The PDK used here is IHP SG13G2 with a modified .lib file: the timing, capacitance and power values were changed, while the .lef, .gds and wire RC files are unchanged. All results below are for the modified .lib, and differ from what the original PDK gives.

$ cat src/rtl/reg_dump.sv
// Dumps a contiguous range of register-file entries as a valid/ready word stream.
// Keeps a running XOR checksum of every word the consumer accepts.
module reg_dump #(
    parameter logic [3:0] FIRST_REG = 4'd0,
    parameter logic [3:0] LAST_REG  = 4'd15
) (
    input  logic        i_clk,
    input  logic        i_rst,
    input  logic        i_start,
    input  logic        i_abort,
    output logic [3:0]  o_rd_reg,
    input  logic [15:0] i_rd_data,
    output logic        o_out_valid,
    input  logic        i_out_ready,
    output logic [15:0] o_out_data,
    output logic [3:0]  o_out_index,
    output logic        o_out_last,
    output logic        o_busy,
    output logic        o_done,
    output logic [15:0] o_checksum
);

    localparam logic [1:0] S_IDLE = 2'd0;
    localparam logic [1:0] S_READ = 2'd1;
    localparam logic [1:0] S_SEND = 2'd2;
    localparam logic [1:0] S_DONE = 2'd3;

    // An inverted range produces an empty dump that completes immediately.
    localparam logic EMPTY_RANGE = (FIRST_REG > LAST_REG);

    logic [1:0]  r_state;
    logic [3:0]  r_index;
    logic [15:0] r_out_data;
    logic [3:0]  r_out_index;
    logic        r_out_last;
    logic [15:0] r_checksum;

    always_ff @(posedge i_clk) begin
        if (i_rst) begin
            r_state     <= S_IDLE;
            r_index     <= FIRST_REG;
            r_out_data  <= 16'h0000;
            r_out_index <= 4'd0;
            r_out_last  <= 1'b0;
            r_checksum  <= 16'h0000;
        end else begin
            case (r_state)
                S_IDLE: begin
                    if (i_start && !i_abort) begin
                        r_index    <= FIRST_REG;
                        r_checksum <= 16'h0000;
                        r_state    <= EMPTY_RANGE ? S_DONE : S_READ;
                    end
                end
                S_READ: begin
                    if (i_abort) begin
                        r_state <= S_IDLE;
                    end else begin
                        r_out_data  <= i_rd_data;
                        r_out_index <= r_index;
                        r_out_last  <= (r_index == LAST_REG);
                        r_state     <= S_SEND;
                    end
                end
                S_SEND: begin
                    // A word handed over in the abort cycle still counts toward the checksum.
                    if (i_out_ready) begin
                        r_checksum <= r_checksum ^ r_out_data;
                        if (i_abort) begin
                            r_state <= S_IDLE;
                        end else if (r_out_last) begin
                            r_state <= S_DONE;
                        end else begin
                            r_index <= r_index + 4'd1;
                            r_state <= S_READ;
                        end
                    end else if (i_abort) begin
                        r_state <= S_IDLE;
                    end
                end
                S_DONE: begin
                    r_state <= S_IDLE;
                end
                default: begin
                    r_state <= S_IDLE;
                end
            endcase
        end
    end

    assign o_rd_reg    = r_index;
    assign o_out_valid = (r_state == S_SEND);
    assign o_out_data  = r_out_data;
    assign o_out_index = r_out_index;
    assign o_out_last  = r_out_last;
    assign o_busy      = (r_state == S_READ) || (r_state == S_SEND);
    assign o_done      = (r_state == S_DONE);
    assign o_checksum  = r_checksum;

endmodule
$ cat config.mk
export PLATFORM = ihp-sg13g2
export DESIGN_NAME = reg_dump
export DESIGN_NICKNAME = d
export VERILOG_FILES = /design/src/rtl/reg_dump.sv
export SDC_FILE = /design/constraint.sdc
export NUM_CORES = 1
export LEC_CHECK = 0
export BUFFER_PORTS_ARGS = -buffer_cell sg13g2_buf_2
export CAP_MARGIN = 15
export CORE_MARGIN = 22
export CORE_UTILIZATION = 52
export DETAILED_ROUTE_END_ITERATION = 10
export LIB_FILES = /design/modified/sg13g2_stdcell_typ_1p20V_25C.lib
export MAX_ROUTING_LAYER = Metal4
export PLACE_DENSITY = 0.9
export SLEW_MARGIN = 40
export SYNTH_ARGS = -nofsm -noshare
export SYNTH_HDL_FRONTEND = slang
export SYNTH_SLANG_ARGS = --single-unit
$ cat constraint.sdc
create_clock -name i_clk -period 1.48 [get_ports i_clk]
set_clock_uncertainty 0.15 [all_clocks]
set_input_delay 0 -clock i_clk [delete_from_list [all_inputs] [get_ports i_clk]]
set_output_delay 0 -clock i_clk [all_outputs]
set_load 0.1 [all_outputs]
$ cat ihp-sg13g2_excerpts/config.mk
# From ihp-sg13g2/config.mk (excerpt)
# A value set with ?= is a default, which the design's own settings replace.
export DONT_USE_CELLS += \
sg13g2_lgcp_1 \
sg13g2_sighold \
sg13g2_slgcp_1 \
sg13g2_dfrbp_2
export CORE_MARGIN ?= 17.5
export PLACE_DENSITY ?= 0.65
export MIN_ROUTING_LAYER    ?= Metal2
export MAX_ROUTING_LAYER    ?= Metal5
$ cat ihp-sg13g2_excerpts/tech.lef
# From ihp-sg13g2/lef/sg13g2_tech.lef (excerpt)
LAYER Metal2
  TYPE ROUTING ;
  DIRECTION VERTICAL ;
  PITCH 0.48 ;
  WIDTH 0.20 ;
END Metal2
LAYER Metal3
  TYPE ROUTING ;
  DIRECTION HORIZONTAL ;
  PITCH 0.42 ;
  WIDTH 0.20 ;
END Metal3
LAYER Metal4
  TYPE ROUTING ;
  DIRECTION VERTICAL ;
  PITCH 0.48 ;
  WIDTH 0.20 ;
END Metal4
LAYER Metal5
  TYPE ROUTING ;
  DIRECTION HORIZONTAL ;
  PITCH 0.42 ;
  WIDTH 0.20 ;
END Metal5
# From ihp-sg13g2/lef/sg13g2_stdcell.lef (excerpt)
SITE CoreSite
  CLASS CORE ;
  SIZE 0.48 BY 3.78 ;
END CoreSite
$ cat ihp-sg13g2_excerpts/setRC.tcl
# From ihp-sg13g2/setRC.tcl (excerpt)
# Resistance in kohm and capacitance in pF, per um of wire. Final timing uses extracted values instead.
set_layer_rc -layer Metal2 -resistance 2.53519E-03 -capacitance 1.69121E-04
set_layer_rc -layer Metal3 -resistance 1.54329E-03 -capacitance 1.82832E-04
set_layer_rc -layer Metal4 -resistance 6.31424E-04 -capacitance 1.66454E-04
set_layer_rc -layer Metal5 -resistance 6.84051E-04 -capacitance 8.57431E-05
set_wire_rc -signal -resistance 2.07259E-03 -capacitance 1.73072E-04
set_wire_rc -clock -resistance 2.48603E-03 -capacitance 1.44812E-04
$ cat ihp-sg13g2_excerpts/modified/cells.lib
/* Modified .lib (not the original IHP SG13G2 values) */
/* Excerpt of the modified library that the flow read. It holds, for a selection of cell families,
   the type with the most instances after synthesis of run 1. It also covers part of the worst setup
   path after synthesis of run 1. Delay tables are given for some arcs of that path, cut to the rows
   and columns near its slews and loads. Further tables are examples, with their first few index
   points only. Everything else is left out. */
/* /design/modified/sg13g2_stdcell_typ_1p20V_25C.lib (modified) */
library (sg13g2_stdcell_typ_1p20V_25C) {
  delay_model : table_lookup;
  capacitive_load_unit (1,pf);
  leakage_power_unit : "1pW";
  time_unit : "1ns";
  voltage_unit : "1V";
  nom_voltage : 1.2;
  power_lut_template (POWER_7x7ds1) {
    variable_1 : input_transition_time;
    variable_2 : total_output_net_capacitance;
  }
  lu_table_template (TIMING_DELAY_7x7ds1) {
    variable_1 : input_net_transition;
    variable_2 : total_output_net_capacitance;
  }
  power_lut_template (passive_POWER_7x1ds1) {
    variable_1 : input_transition_time;
  }
  cell (sg13g2_a21oi_1) {
    area : 9.072;
    cell_leakage_power : 127.069;
    pin (Y) {
      direction : "output";
      function : "!((A1*A2)+B1)";
      timing () {
        related_pin : "A1";
        timing_sense : negative_unate;
        timing_type : combinational;
        cell_rise (TIMING_DELAY_7x7ds1) {
          index_1 ("0.0186, 0.0966, 0.174");
          index_2 ("0.001, 0.0234, 0.039");
          values ( \
            "0.0698962, 0.266267, 0.400417", \
            "0.108245, 0.314631, 0.449412", \
            "0.129238, 0.355293, 0.491789" \
          );
        }
      }
    }
    pin (A1) {
      direction : "input";
      capacitance : 0.00210974;
    }
    pin (A2) {
      direction : "input";
      capacitance : 0.00213464;
    }
    pin (B1) {
      direction : "input";
      capacitance : 0.0020148;
    }
  }
  cell (sg13g2_and2_1) {
    area : 9.072;
    cell_leakage_power : 126.601;
    pin (X) {
      direction : "output";
      function : "(A*B)";
      timing () {
        related_pin : "A";
        timing_sense : positive_unate;
        timing_type : combinational;
        cell_rise (TIMING_DELAY_7x7ds1) {
          index_1 ("0.0186, 0.0966");
          index_2 ("0.001, 0.0234");
          values ( \
            "0.0861867, 0.175607", \
            "0.128033, 0.218719" \
          );
        }
      }
    }
    pin (A) {
      direction : "input";
      capacitance : 0.00226288;
    }
    pin (B) {
      direction : "input";
      capacitance : 0.00225715;
    }
  }
  cell (sg13g2_buf_1) {
    area : 7.2576;
    cell_leakage_power : 78.3251;
    pin (X) {
      direction : "output";
      function : "A";
      timing () {
        related_pin : "A";
        timing_sense : positive_unate;
        timing_type : combinational;
        cell_rise (TIMING_DELAY_7x7ds1) {
          index_1 ("0.0186, 0.0966, 0.174");
          index_2 ("0.001, 0.0234");
          values ( \
            "0.0432398, 0.100324", \
            "0.0721876, 0.129828", \
            "0.0902956, 0.148578" \
          );
        }
      }
    }
    pin (A) {
      direction : "input";
      capacitance : 0.00185598;
    }
  }
  cell (sg13g2_dfrbpq_1) {
    area : 48.9888;
    cell_leakage_power : 444.149;
    pin (Q) {
      direction : "output";
      function : "IQ";
      timing () {
        related_pin : "CLK";
        timing_sense : non_unate;
        timing_type : rising_edge;
        cell_rise (TIMING_DELAY_7x7ds1) {
          index_1 ("0.0186, 0.0966, 0.174");
          index_2 ("0.001, 0.0234");
          values ( \
            "0.159438, 0.225987", \
            "0.197761, 0.264896", \
            "0.223943, 0.290955" \
          );
        }
      }
    }
    pin (CLK) {
      direction : "input";
      capacitance : 0.00199417;
      internal_power () {
        rise_power (passive_POWER_7x1ds1) {
          index_1 ("0.0186, 0.0966, 0.174");
          values ( \
            "0.0149132, 0.0143917, 0.0144273" \
          );
        }
      }
    }
    pin (D) {
      direction : "input";
      capacitance : 0.00102213;
    }
    pin (RESET_B) {
      direction : "input";
      capacitance : 0.0036624;
    }
    ff (IQ,IQN) {
      clear : "RESET_B'";
      clocked_on : "CLK";
      next_state : "D";
    }
  }
  cell (sg13g2_inv_1) {
    area : 5.4432;
    cell_leakage_power : 81.9042;
    pin (Y) {
      direction : "output";
      function : "!(A)";
      timing () {
        related_pin : "A";
        timing_sense : negative_unate;
        timing_type : combinational;
        cell_rise (TIMING_DELAY_7x7ds1) {
          index_1 ("0.0186, 0.0966");
          index_2 ("0.001, 0.0234");
          values ( \
            "0.0259115, 0.10697", \
            "0.0501901, 0.160498" \
          );
        }
      }
    }
    pin (A) {
      direction : "input";
      capacitance : 0.00246601;
    }
  }
  cell (sg13g2_mux2_1) {
    area : 18.144;
    cell_leakage_power : 332.558;
    pin (X) {
      direction : "output";
      function : "(!S*A0)+(S*A1)";
      timing () {
        related_pin : "A0";
        timing_sense : positive_unate;
        timing_type : combinational;
        cell_rise (TIMING_DELAY_7x7ds1) {
          index_1 ("0.0186, 0.0966, 0.174");
          index_2 ("0.001, 0.0234, 0.039");
          values ( \
            "0.115866, 0.219437, 0.284538", \
            "0.16795, 0.272008, 0.337251", \
            "0.203392, 0.308761, 0.374213" \
          );
        }
      }
      internal_power () {
        related_pin : "S";
        rise_power (POWER_7x7ds1) {
          index_1 ("0.0186, 0.0966");
          index_2 ("0.001, 0.0234, 0.039");
          values ( \
            "0.0175182, 0.0182527, 0.0183058", \
            "0.0173419, 0.0180392, 0.0181519" \
          );
        }
      }
    }
    pin (A0) {
      direction : "input";
      capacitance : 0.0025303;
    }
    pin (A1) {
      direction : "input";
      capacitance : 0.002625;
    }
    pin (S) {
      direction : "input";
      capacitance : 0.00459578;
    }
  }
  cell (sg13g2_nand2_1) {
    area : 7.2576;
    cell_leakage_power : 57.6844;
    pin (Y) {
      direction : "output";
      function : "!(A*B)";
      internal_power () {
        related_pin : "B";
        rise_power (POWER_7x7ds1) {
          index_1 ("0.0186, 0.0966, 0.174");
          index_2 ("0.001, 0.0234");
          values ( \
            "0.0033184, 0.00356939", \
            "0.00305888, 0.00333781", \
            "0.00325679, 0.0032329" \
          );
        }
      }
    }
    pin (A) {
      direction : "input";
      capacitance : 0.0023376;
    }
    pin (B) {
      direction : "input";
      capacitance : 0.00241228;
    }
  }
  cell (sg13g2_nand2b_1) {
    area : 9.072;
    pin (Y) {
      direction : "output";
      function : "!(!A_N*B)";
      timing () {
        related_pin : "A_N";
        timing_sense : positive_unate;
        timing_type : combinational;
        cell_rise (TIMING_DELAY_7x7ds1) {
          index_1 ("0.3294, 0.6408, 1.263");
          index_2 ("0.0648, 0.108");
          values ( \
            "0.406447, 0.55928", \
            "0.464801, 0.616903", \
            "0.549497, 0.701371" \
          );
        }
      }
    }
    pin (A_N) {
      direction : "input";
      capacitance : 0.00181617;
    }
    pin (B) {
      direction : "input";
      capacitance : 0.00245055;
    }
  }
  cell (sg13g2_nor2_1) {
    area : 7.2576;
    cell_leakage_power : 63.0219;
    pin (Y) {
      direction : "output";
      function : "!(A+B)";
    }
    pin (A) {
      direction : "input";
      capacitance : 0.00215888;
    }
    pin (B) {
      direction : "input";
      capacitance : 0.00207253;
    }
  }
  cell (sg13g2_nor2b_1) {
    area : 9.072;
    pin (Y) {
      direction : "output";
      function : "!(A+!B_N)";
      timing () {
        related_pin : "B_N";
        timing_sense : positive_unate;
        timing_type : combinational;
        cell_rise (TIMING_DELAY_7x7ds1) {
          index_1 ("0.0186, 0.0966, 0.174");
          index_2 ("0.0648, 0.108");
          values ( \
            "0.551702, 0.862419", \
            "0.594468, 0.905149", \
            "0.621738, 0.932615" \
          );
        }
      }
    }
    pin (A) {
      direction : "input";
      capacitance : 0.00207567;
    }
    pin (B_N) {
      direction : "input";
      capacitance : 0.00160881;
    }
  }
  cell (sg13g2_o21ai_1) {
    area : 9.072;
    cell_leakage_power : 169.698;
    pin (Y) {
      direction : "output";
      function : "!((A1+A2)*B1)";
      timing () {
        related_pin : "A1";
        timing_sense : negative_unate;
        timing_type : combinational;
        cell_rise (TIMING_DELAY_7x7ds1) {
          index_1 ("0.0186, 0.0966, 0.174");
          index_2 ("0.001, 0.0234");
          values ( \
            "0.0701836, 0.234808", \
            "0.100116, 0.268834", \
            "0.119578, 0.297953" \
          );
        }
      }
    }
    pin (A1) {
      direction : "input";
      capacitance : 0.00222522;
    }
    pin (A2) {
      direction : "input";
      capacitance : 0.0022048;
    }
    pin (B1) {
      direction : "input";
      capacitance : 0.00211836;
    }
  }
  cell (sg13g2_or2_1) {
    area : 9.072;
    cell_leakage_power : 99.9586;
    pin (X) {
      direction : "output";
      function : "(A+B)";
      timing () {
        related_pin : "A";
        timing_sense : positive_unate;
        timing_type : combinational;
        cell_rise (TIMING_DELAY_7x7ds1) {
          index_1 ("0.0186, 0.0966, 0.174");
          index_2 ("0.001, 0.0234, 0.039");
          values ( \
            "0.0479117, 0.10399, 0.140908", \
            "0.0795008, 0.136024, 0.172987", \
            "0.0998725, 0.157134, 0.194063" \
          );
        }
      }
    }
    pin (A) {
      direction : "input";
      capacitance : 0.00187625;
    }
    pin (B) {
      direction : "input";
      capacitance : 0.00174581;
    }
  }
  cell (sg13g2_tiehi) {
    area : 7.2576;
    cell_leakage_power : 50.5175;
    pin (L_HI) {
      direction : "output";
      function : "1";
    }
  }
}
(results with the modified .lib)
# Yosys cells after proc, flatten, opt, wreduce, memory -nomap -nowiden
# Cells that the tools add are included.
[totals]
elab_cells = 42
regBits = 43
inputBits = 21
output_inout_bits = 44
[classes]
n_bitwise = 2
reduce_logical = 9
mux = 15
n_eq_ne = 9
add_sub_neg = 1
[ops]
columns = ["operator", "n"]
rows = [
  ["$mux 16", 2],
  ["$pmux 16 s2", 1],
  ["$mux 4", 4],
  ["$xor 16x16->16", 1],
  ["$mux 2", 6],
  ["$pmux 2 s4", 1],
  ["$pmux 4 s2", 1],
  ["$ne 2x2->1 const B", 3],
  ["$reduce_and 5->1", 1],
  ["$add 4x1->4 const B", 1],
  ["$eq 2x2->1 const B", 2],
  ["$eq 4x4->1 const B", 1],
  ["$reduce_and 2->1", 2],
  ["$ne 3x2->1 const B", 1],
  ["$reduce_and 3->1", 1],
  ["$eq 2x1->1 const B", 1],
  ["$logic_not 2->1", 1],
  ["$ne 2x1->1 const B", 1],
  ["$reduce_bool 2->1", 1],
  ["$logic_and 1x1->1", 1],
  ["$logic_not 1->1", 1],
  ["$logic_or 1x1->1", 1],
  ["$not 1->1", 1],
]

# Logic depth before layout (Yosys ltp)
# Gate-level depths: netlist of run 1.
[logic_depth]
depth_word = 5
mapped_depth = 7
mapped_depth_nobuf = 4

# Worst setup path before layout of run 1
# No wires, ideal clock.
[synth_path]
path_kind = "reg-to-output"
start = "register r_state[1]"
end = "output port o_busy"
path_buffers = 0
path_stages_with_launch = 3
arrival_time_ns = 1.733
setup_slack_ns = -0.403
required_ns = 1.330
cell_sequence = "dfrbpq_1 > nor2b_1 > nand2b_1"
[synth_between]
elab_chain_len = 2
word_cells_on_any_way = 3
classes_between = "2 x eq/ne; 1 x reduce/logical"
[synth_lines]
columns = ["item", "line_no", "rtl"]
rows = [
  ["from (decl)", "31", "logic [1:0] r_state;"],
  ["from (signal assigned)", "52", "r_state <= EMPTY_RANGE ? S_DONE : S_READ;"],
  ["$eq 2x2->1", "-", ""],
  ["via o_out_valid", "13", "output logic o_out_valid,"],
  ["$logic_or 1x1->1", "96", "assign o_busy = (r_state == S_READ) || (r_state == S_SEND);"],
  ["to (decl)", "18", "output logic o_busy,"],
]
# The timed path passes the listed nets, and every way through them passes these cells.

# Final worst setup path of run 1
[layout_path]
start = "register r_state[1]"
end = "register r_out_data[14] (netlist: o_out_data[14])"
[layout_between]
elab_chain_len = 2
[layout_lines]
columns = ["item", "line_no", "rtl"]
rows = [
  ["$eq 2x1->1", "47", "case (r_state)"],
  ["$reduce_and 2->1 (no source line)", "-", ""],
  ["to (signal assigned)", "59", "r_out_data <= i_rd_data;"],
  ["to (decl)", "33", "logic [15:0] r_out_data;"],
]
# No other way between the ends.
# A chain may end at the register's enable or synchronous reset.

# The excerpt's cells in the synthesized netlist of run 1
[synth_cell_usage]
columns = ["lib_cell", "n", "area_um2"]
rows = [
  ["nand2_1", 60, 435.5],
  ["dfrbpq_1", 43, 2106.5],
  ["a21oi_1", 23, 208.7],
  ["nor2_1", 22, 159.7],
  ["and2_1", 19, 172.4],
  ["mux2_1", 18, 326.6],
  ["buf_1", 9, 65.3],
  ["o21ai_1", 3, 27.2],
  ["or2_1", 3, 27.2],
  ["nand2b_1", 2, 18.1],
  ["nor2b_1", 2, 18.1],
  ["inv_1", 2, 10.9],
  ["tiehi", 1, 7.3],
  ["other types (10)", 17, 203.2],
  ["all cells", 224, 3786.6],
]

# Cell delays on the worst setup path before layout of run 1
# No wires, ideal clock.
[synth_path_start]
path_kind = "reg-to-output"
launch_clock_arrival_ns = 0.0000
[synth_arcs]
columns = ["lib_cell", "pins", "edges", "in_slew_ns", "fanout", "output_load_pF", "arc_delay_ns", "t_out_ns"]
rows = [
  ["dfrbpq_1", "CLK to Q", "rise to rise", 0.0000, 8, 0.0171, 0.1980, 0.1980],
  ["nor2b_1", "B_N to Y", "rise to rise", 0.0805, 4, 0.1064, 0.8847, 1.0827],
  ["nand2b_1", "A_N to Y", "rise to rise", 1.0934, 1, 0.1000, 0.6502, 1.7329],
]
[synth_path_end]
arrival_time_ns = 1.7329
required_ns = 1.3300
setup_slack_ns = -0.4029

(results with the modified .lib)
==> results.md, run 1 <==
* Initial antenna violation count at 0
* Hold slack at 0.0401 ns
* Layout Cells excl Fill at 372
* Total Power at 0.00296 W
* Routed vias/inst at 5.29
* Syn Std Cell Area at 0.00379 mm2
* Final setup fails at 0
* Gate Count Post-Synth at 224
* Switching Fraction at 11.4%
* CTS buffer count at 9
* Dpl hpwl at 6440 um
* Status: complete, no violations
* Crit share post-route at 93.0%
* Grt ovf at 0
* Post-Place Cells at 334
* Post-synthesis sequential area ratio at 55.6%
* Slew Viols, Final at 0
* Largest net degree at the start of global routing at 9
* Crit Path Max Fanout at 8
* Total track usage at 10.5%
* DRT Pass-1 Iters at 4
* Die Y-Extent at 129 um
* Least-Margin Pin Slew at 0.225 ns
* Area growth from synthesis to layout at 38.5%
* Crit path kind: reg2reg
* Synth Register Bits at 43
* Post-synth top area share at 55.6%
* Rel. slew slack at 91.0%
* Max-fanout violation count at 0
* Placement Rows at 22
* Critical path startpoint category: flip-flop
* IO Port Bufs at 64
* Power Dens Cells at 564 mW/mm2
* Worst skew pair latency at 0.19 ns
* Setup TNS Final at 0 ns
* Internal Pwr Total at 0.00262 W
* Placement-stage cell area at 0.00469 mm2
* # IOs at 65
* Clock share of power at 19.9%
* Tapcell count at 0
* Clock transition at path regs at 0.03 ns
* H-tree Lvls at 3
* LEAKAGE at 127 nW
* Layout cell share with drive strength beyond 1 at 23.4%
* Fmax at 0.727 GHz
* Hold crit path type: in2reg
* Worst setup EP type: flip-flop
* Mean Syn Cell Area at 16.9 um2
* CTS root buf: buf_4
* Total number of vias at 1,968
* Routed len/inst at 23.7 um
* RePlAce Congestion at 0.620
* Vias in the first global route at 1,927
* RSZ-0062 raised after global routing: false
* Starting Density at 53.6%
* Worst Path Required at 1.35 ns
* Psw at 0.000337 W
* Synth cell types at 23
* Area leader, netlist: dfrbpq_1
* First-pass GRT wire length at 13,300 um
* Fillers at 314
* Number of remaining DRC errors at 0
* Fin nets at 390
* CP arrival at 1.24 ns
* Post-synth top flop: dfrbpq_1
* Max IR drop VDD at 7580 uV
* CTS max path bufs at 2
* Post-route minimum period at 1.38 ns
* DRT iter0 DRCs at 117
* Max-Cap Viols at 0
* Drt total wl at 8810 um
* Design Area, Final at 0.00524 mm2
* Clk sink count at 43
* Die width at 129 um
* CTS tree: built
* Reg power frac at 72.7%
* Synth Warn # at 1
* Die Area at 0.0167 mm2
* Comb pwr share at 7.4%
* Core area at 0.00707 mm2
* Detail Route Antenna Nets at 0
* Fin. Hold Viols at 0
* # diodes at 0
* Top post-synthesis cells by area: dfrbpq_1, nand2_1, mux2_1
## through the flow
| step | worst slack [ns] | util (%) |
|---|---|---|
| after floorplan | 0.00663 | - |
| after global placement | 0.189 | 66.4 |
| after detailed placement | 0.114 | 66.4 |
| after CTS | 0.0974 | 73.9 |
| after global routing | 0.00941 | 74.2 |
| final | 0.104 | 74.2 |
## repair_timing
| action | in CTS | in global routing |
|---|---|---|
| hold buffers | 22 | 0 |
| endpoints found under the setup margin | 0 | 11 |
| gates resized for setup | 0 | 1 |
| setup buffers | 0 | 2 |
| hold endpoints to repair | 20 | 0 |
## logic make-up after synthesis
group | Yosys count | synth area share [%]
flip-flops | 43 | 55.6
AO/OA/AOI/OAI | 31 | 7.95
other | 1 | 0.192
multiplexers | 18 | 8.62
buffers and inverters | 15 | 3.35
AND/OR/NAND/NOR | 116 | 24.2
## power groups by stage
stage | clock network [W] | registers (W) | logic (W)
after floorplan | 0 | 0.00221 | 0.0000778
after global placement | 0 | 0.00217 | 0.000164
after detailed placement | 0 | 0.00217 | 0.000168
after CTS | 0.000594 | 0.00215 | 0.000212
after global routing | 0.000640 | 0.00215 | 0.000235
final | 0.000588 | 0.00215 | 0.000220
## path summary, 6_finish.rpt
check	endpoint	startpoint	slack [ns]	depth (start not counted)
setup / recovery	o_out_data[14]	r_state[1]	0.10	5
hold / removal	o_rd_reg[0]	i_out_ready	0.04	4
setup reg to reg	o_out_data[14]	r_state[1]	0.10	5
hold reg to reg	o_out_data[10]	o_out_data[10]	0.20	2
## synth_stat cells (2+ instances only)
| cell | count |
|---|---|
| nor2_1 | 22 |
| nor2b_1 | 2 |
| nand3b_1 | 2 |
| buf_2 | 3 |
| buf_1 | 9 |
| dfrbpq_1 | 43 |
| a21oi_1 | 23 |
| inv_1 | 2 |
| nor3_1 | 2 |
| or2_1 | 3 |
| nand2_1 | 60 |
| nand2b_1 | 2 |
| mux2_1 | 18 |
| and2_1 | 19 |
| a21o_1 | 2 |
| a21oi_2 | 2 |
| o21ai_1 | 3 |
| nand3_1 | 2 |
## worst max-delay path, cell delays in order (launching register included)
cell	delay [ns]
dfrbpq_1	0.23
nand2b_1	0.22
nor2_2	0.17
buf_1	0.11
nand2_1	0.13
a21oi_1	0.20
## placed cells by master (no fill, tap or decap)
| cell | count |
|---|---|
| a21o_1 | 2 |
| a21oi_1 | 23 |
| a21oi_2 | 2 |
| a22oi_1 | 1 |
| and2_1 | 19 |
| buf_1 | 15 |
| buf_2 | 73 |
| buf_4 | 9 |
| dfrbpq_1 | 43 |
| dlygate4sd3_1 | 22 |
| inv_1 | 2 |
| mux2_1 | 18 |
| nand2_1 | 60 |
| nand2b_1 | 2 |
| nand2b_2 | 1 |
| nand3_1 | 2 |
| nand3b_1 | 2 |
| nor2_1 | 21 |
| nor2_2 | 1 |
| nor2b_1 | 1 |
| nor2b_2 | 1 |
| nor3_1 | 2 |
| nor4_1 | 1 |
| o21ai_1 | 3 |
| or2_1 | 3 |
| tiehi | 43 |
## routing by layer
| layer | GRT usage, % | up-vias | wire length [um] | part of all wire, % |
|---|---|---|---|---|
| Metal1 | - | 1011 | - | - |
| Metal2 | 21.7 | 871 | 5130 | 58 |
| Metal3 | 9.46 | 86 | 3200 | 36 |
| Metal4 | 0.754 | 0 | 481 | 5.5 |
| Metal5 | - | - | 0 | 0 |
## final cells by class
class	count	area [um2]	area share, %
Tie cell	43	312	5.95
Clock buffer	14	176	3.36
Multi-Input combinational cell	165	1550	29.6
Timing Repair Buffer	105	1090	20.7
Sequential cell	43	2110	40.2
Inverter	2	10.9	0.208
Note: power is estimated with default switching activity, not from simulation.
==> inputs of run 2 (changes only) <==
Settings changed: PLACE_DENSITY 0.9 to 0.87.
(results with the modified .lib)
==> run 2 against run 1 <==
Global-route usage is 0.51 points lower. Sequential cell count did not move. Critical path depth is the same. Total power is essentially flat. Utilization fell by 0.15 points. Critical path type unchanged. Critical endpoint is now o_out_last.
==> results.md, run 2 (synthesized netlist as in run 1, its figures left out) <==
* Die width at 129 um (unchanged)
* Slew Viols, Final at 0 (unchanged)
* CTS root buf: buf_4 (unchanged)
* Placement Rows at 22 (unchanged)
* Layout Cells excl Fill at 370 (was 372)
* Commonest non-fill, non-tap cell in the layout: buf_2 (unchanged)
* Max-fanout violation count at 0 (unchanged)
* Routed vias/inst at 5.06 (was 5.29)
* Clk sink count at 43 (unchanged)
* Status: complete, no violations (unchanged)
* Post-route minimum period at 1.40 ns (was 1.38 ns)
* Worst setup EP type: flip-flop (unchanged)
* Dpl hpwl at 6240 um (was 6440 um)
* Critical path startpoint category: flip-flop (unchanged)
* Vias in the first global route at 1,904 (was 1,927)
* Max IR drop VDD at 8430 uV (was 7580 uV)
* Die Area at 0.0167 mm2 (unchanged)
* Starting Density at 53.6% (unchanged)
* Critical R2R Launch: r_state[1] (unchanged)
* Core area at 0.00707 mm2 (unchanged)
* Tapcell count at 0 (unchanged)
* Least-Margin Pin Slew at 0.263 ns (was 0.225 ns)
* Crit Path Max Fanout at 8 (unchanged)
* Commonest non-fill, non-tap cells in the layout: buf_2, nand2_1, dfrbpq_1, tiehi, a21oi_1 (unchanged)
* Area growth from synthesis to layout at 38.2% (was 38.5%)
* Detail Route Antenna Nets at 0 (unchanged)
* Crit share post-route at 94.8% (was 93.0%)
* Rel. slew slack at 89.5% (was 91.0%)
* Post-place setup slack at 0.129 ns (was 0.114 ns)
* Worst setup margin at 0.0774 ns (was 0.104 ns)
* Power Dens Cells at 566 mW/mm2 (was 564 mW/mm2)
* Hold crit path type: in2reg (unchanged)
* Fillers at 305 (was 314)
* First-pass GRT wire length at 12,600 um (was 13,300 um)
* Final setup fails at 0 (unchanged)
* Worst Path Required at 1.40 ns (was 1.35 ns)
* CTS tree: built (unchanged)
* Area of the multi-input gates at 0.00156 mm2 (was 0.00155 mm2)
* Placement-stage cell area at 0.00467 mm2 (was 0.00469 mm2)
* Total track usage at 10.0% (was 10.5%)
* WHS Path Cells at 5 (was 4)
* R2R Setup Slk at 0.08 ns (was 0.10 ns)
* Worst skew pair latency at 0.19 ns (about the same)
* WHS Endpoint: o_rd_reg[1] (was o_rd_reg[0])
* Clock transition at path regs at 0.04 ns (was 0.03 ns)
* Hold slack at 0.165 ns (was 0.0401 ns)
* Hold Crit Start: i_start (was i_out_ready)
* Crit Reg-Reg Endpoint: o_out_last (was o_out_data[14])
* # diodes at 0 (unchanged)
* Routed len/inst at 22.7 um (was 23.7 um)
* R2R cell count at 5 (unchanged)
* Largest net degree at the start of global routing at 9 (unchanged)
* DRT Pass-1 Iters at 4 (unchanged)
* Die Y-Extent at 129 um (unchanged)
* Total number of vias at 1,873 (was 1,968)
* Layout cell share with drive strength beyond 1 at 23.5% (was 23.4%)
* Design Area, Final at 0.00523 mm2 (was 0.00524 mm2)
* Fmax at 0.713 GHz (was 0.727 GHz)
* IO Port Bufs at 64 (unchanged)
* CTS max path bufs at 2 (unchanged)
* # IOs at 65 (unchanged)
* Grt ovf at 0 (unchanged)
* CTS buffer count at 9 (unchanged)
* Max-Cap Viols at 0 (unchanged)
* Crit path kind: reg2reg (unchanged)
* H-tree Lvls at 3 (unchanged)
* Fin nets at 388 (was 390)
* Initial antenna violation count at 0 (unchanged)
* Fin. Hold Viols at 0 (unchanged)
* Register Area at 0.00211 mm2 (unchanged)
* LEAKAGE at 129 nW (was 127 nW)
* Drt total wl at 8410 um (was 8810 um)
* RePlAce Congestion at 0.631 (was 0.620)
* DRT iter0 DRCs at 101 (was 117)
* Number of remaining DRC errors at 0 (unchanged)
* CP arrival at 1.32 ns (was 1.24 ns)
* RSZ-0062 raised after global routing: false (unchanged)
* Post-Place Cells at 332 (was 334)
* Setup TNS Final at 0 ns (unchanged)
-- run 2: cell types whose count changed in the layout (fill, tap and decap cells not counted) --
cell,change
nand2b_2,+1
buf_2,-1
nand2b_1,-1
buf_1,-1
-- run 2: repair_timing --
action	in CTS	in global routing
hold endpoints to repair	20	0
resized for setup	0	3
hold buffers	22	0
endpoints found under the setup margin	0	9
setup buffers	0	2
-- run 2: per-layer routing --
layer	GRT usage (%)	wire length, um	up-vias
Metal1	-	-	1005
Metal2	20.8	4890	810
Metal3	9.29	3130	58
Metal4	0.232	400	0
Metal5	-	0	-
-- run 2: where the power goes --
part           internal (W)  switching, W
sequential          0.00214    0.00000610
clock              0.000373      0.000223
combinational      0.000100      0.000113
total               0.00262      0.000342
-- run 2: worst max-delay path by stage --
stage | startpoint | to | slack [ns] | depth (start not counted)
3_5_place_dp | r_state[1] | o_checksum[9] | 0.13 | 5
3_3_place_gp | r_state[1] | o_checksum[12] | 0.18 | 5
6_report | r_state[1] | o_out_last | 0.08 | 5
5_1_grt | r_state[1] | o_checksum[15] | 0.004 | 5
4_1_cts | r_state[1] | o_out_last | 0.08 | 5
2_1_floorplan | o_out_last | o_rd_reg[2] | 0.007 | 4
-- run 2: per-stage QoR --
| step | util (%) | power (W) |
|---|---|---|
| global route | 74.1 | 0.00303 |
| CTS | 73.7 | 0.00297 |
| floorplan | - | 0.00229 |
| detailed placement | 66.1 | 0.00234 |
| finish | 74.1 | 0.00296 |
| global placement | 66.1 | 0.00233 |
-- run 2: cell type report --
| class | instances | area share [%] |
|---|---|---|
| clock buffer | 14 | 3.36 |
| multi-input combinational | 165 | 29.8 |
| timing repair buffer | 103 | 20.4 |
| inverter | 2 | 0.208 |
| sequential | 43 | 40.3 |
| tie | 43 | 5.96 |
-- run 2: critical path, cell delays in order (launching register included) --
cell	delay, ns
dfrbpq_1	0.22
nand2b_2	0.21
or2_1	0.17
a22oi_1	0.15
nor2_1	0.06
dlygate4sd3_1	0.32
==> inputs of run 3 (changes only) <==
Settings changed: CORE_UTILIZATION 52 to 54, CTS_BUF_LIST from default to sg13g2_buf_4, PLACE_DENSITY 0.87 to 0.89.
(results with the modified .lib)
==> run 3 against run 2 <==
Sequential share of layout area rose by 0.35 points. Final cell count shrank 0.27%. Combinational power barely moved. Critical path depth unchanged. Largest cell class unchanged.
==> results.md, run 3 (synthesized netlist as in run 1, its figures left out) <==
* Tapcell count at 0 (unchanged)
* Die Y-Extent at 128 um (was 129 um)
* Fin. Hold Viols at 0 (unchanged)
* Max incr delay on CP at 0.23 ns (was 0.32 ns)
* Die width at 128 um (was 129 um)
* Hold Crit Start: i_start (unchanged)
* Setup TNS Final at 0 ns (unchanged)
* CP arrival at 1.27 ns (was 1.32 ns)
* Fin nets at 387 (was 388)
* Largest net degree at the start of global routing at 9 (unchanged)
* Layout cell share with drive strength beyond 1 at 21.1% (was 23.5%)
* Detail Route Antenna Nets at 0 (unchanged)
* Commonest non-fill, non-tap cell in the layout: buf_2 (unchanged)
* CTS root buf: buf_4 (unchanged)
* Worst setup path start: r_state[1] (unchanged)
* Worst Path Required at 1.39 ns (was 1.40 ns)
* Power Dens Cells at 557 mW/mm2 (was 566 mW/mm2)
* Area growth from synthesis to layout at 37.0% (was 38.2%)
* Clock share of power at 18.2% (was 20.1%)
* Crit Path Max Fanout at 8 (unchanged)
* Comb pwr share at 7.3% (was 7.2%)
* CTS tree: built (unchanged)
* Starting Density at 57.1% (was 53.6%)
* First-pass GRT wire length at 13,200 um (was 12,600 um)
* Max-Cap Viols at 0 (unchanged)
* Fmax at 0.737 GHz (was 0.713 GHz)
* # IOs at 65 (unchanged)
* Placement Rows at 21 (was 22)
* Crit share post-route at 91.7% (was 94.8%)
* Routed vias/inst at 5.00 (was 5.06)
* Post-route minimum period at 1.36 ns (was 1.40 ns)
* Cells along the critical path: nand2b_2 -> o21ai_1 -> buf_1 -> nor2_1 -> mux2_1 (was nand2b_2 -> or2_1 -> a22oi_1 -> nor2_1 -> dlygate4sd3_1)
* Slew Viols, Final at 0 (unchanged)
* Final setup fails at 0 (unchanged)
* LEAKAGE at 105 nW (was 129 nW)
* Clock transition at path regs at 0.04 ns (about the same)
* Worst setup EP type: flip-flop (unchanged)
* IO Port Bufs at 64 (unchanged)
* Critical R2R Launch: r_state[1] (unchanged)
* # diodes at 0 (unchanged)
* Setup Buffers After CTS at 0 (unchanged)
* Hold crit path type: in2reg (unchanged)
* RePlAce Congestion at 0.644 (was 0.631)
* Internal Pwr Total at 0.00254 W (was 0.00262 W)
* Max-fanout violation count at 0 (unchanged)
* Number of remaining DRC errors at 0 (unchanged)
* RSZ-0062 raised after global routing: false (unchanged)
* CP max stage cell: dfrbpq_1 (was dlygate4sd3_1)
* Least-Margin Pin Slew at 0.214 ns (was 0.263 ns)
* Drt total wl at 8640 um (was 8410 um)
* Switching Fraction at 11.9% (was 11.6%)
* Clk sink count at 43 (unchanged)
* Max IR drop VDD at 8270 uV (was 8430 uV)
* Psw at 0.000344 W (was 0.000342 W)
* Grt ovf at 0 (unchanged)
* Critical path startpoint category: flip-flop (unchanged)
* DRT iter0 DRCs at 144 (was 101)
* Commonest non-fill, non-tap cells in the layout: buf_2, nand2_1, dfrbpq_1, tiehi, a21oi_1 (unchanged)
* CTS max path bufs at 2 (unchanged)
* Total number of vias at 1,845 (was 1,873)
* Dpl hpwl at 6460 um (was 6240 um)
* Total track usage at 10.5% (was 10.0%)
* Total Power at 0.00289 W (was 0.00296 W)
* R2R cell count at 5 (unchanged)
* H-tree Lvls at 3 (unchanged)
* Crit path kind: reg2reg (unchanged)
* CP endpoint: o_checksum[6] (was o_out_last)
* Core area at 0.00663 mm2 (was 0.00707 mm2)
* Die Area at 0.0163 mm2 (was 0.0167 mm2)
* R2R Setup Slk at 0.12 ns (was 0.08 ns)
* Worst skew pair latency at 0.18 ns (was 0.19 ns)
* Routed len/inst at 23.4 um (was 22.7 um)
* DRT Pass-1 Iters at 4 (unchanged)
* Rel. slew slack at 91.5% (was 89.5%)
* Status: complete, no violations (unchanged)
* Crit Reg-Reg Endpoint: o_checksum[6] (was o_out_last)
* Vias in the first global route at 1,887 (was 1,904)
* Reg power frac at 74.5% (was 72.6%)
* Initial antenna violation count at 0 (unchanged)
* CTS buffer count at 9 (unchanged)
[run 3: changes by cell type in the layout (fill, tap and decap cells not counted), sizes merged]
cell / before / now
inv: 2 / 7
dlygate4sd3: 22 / 21
buf: 95 / 90
[run 3: critical path, delay by kind of cell, from the launching register on]
| family | cells | cell delay [ns] |
|---|---|---|
| AND/OR/NAND/NOR | 2 | 0.27 |
| AO/OA/AOI/OAI | 1 | 0.21 |
| multiplexers | 1 | 0.19 |
| buffers and inverters | 1 | 0.17 |
| flip-flops | 1 | 0.23 |
[run 3: repair_timing]
| item | in CTS | in global routing |
|---|---|---|
| gates resized for setup | 0 | 1 |
| hold buffers | 21 | 0 |
| endpoints found under the setup margin | 0 | 1 |
| hold endpoints to repair | 24 | 0 |
[run 3: worst min path at each step]
stage	endpoint	slack (ns)	cells after the start
after floorplan	r_state[1]	-0.04	2
after global placement	o_out_data[1]	0.04	3
after detailed placement	o_out_data[6]	0.04	3
after CTS	o_rd_reg[1]	0.15	5
after global routing	o_rd_reg[1]	0.16	5
final	o_rd_reg[1]	0.16	5
[run 3: per-stage QoR]
stage / hold WS, ns / utilization, % / instance area (um2) / instances / setup WS (ns)
3_5_place_dp: 0.0448 / 70.6 / 4680 / 334 / 0.125
4_1_cts: 0.146 / 78.2 / 5180 / 369 / 0.111
2_1_floorplan: -0.0371 / - / 4100 / 266 / 0.00663
5_1_grt: 0.158 / 78.2 / 5190 / 369 / 0.0333
6_report: 0.158 / 78.2 / 5190 / 369 / 0.123
3_3_place_gp: 0.0377 / 70.6 / 4680 / 334 / 0.188
[run 3: power by group through the flow]
stage | logic [W] | clock network [W] | registers [W]
after CTS | 0.000207 | 0.000532 | 0.00215
after floorplan | 0.0000778 | 0 | 0.00221
after detailed placement | 0.000166 | 0 | 0.00217
final | 0.000211 | 0.000525 | 0.00215
after global placement | 0.000162 | 0 | 0.00217
after global routing | 0.000226 | 0.000579 | 0.00215
[run 3: area by class of cell]
cell class	instances	area [um2]
Tie cell	43	312
Inverter	2	10.9
Clock inverter	5	27.2
Sequential cell	43	2110
Fill cell	284	1440
Multi-Input combinational cell	165	1550
Timing Repair Buffer	102	1050
Clock buffer	9	131
[run 3: metal layers]
layer / wire length (um) / global-route usage [%]
Metal5: 0 / -
Metal4: 245 / 0.206
Metal3: 3150 / 9.68
Metal2: 5240 / 22.0
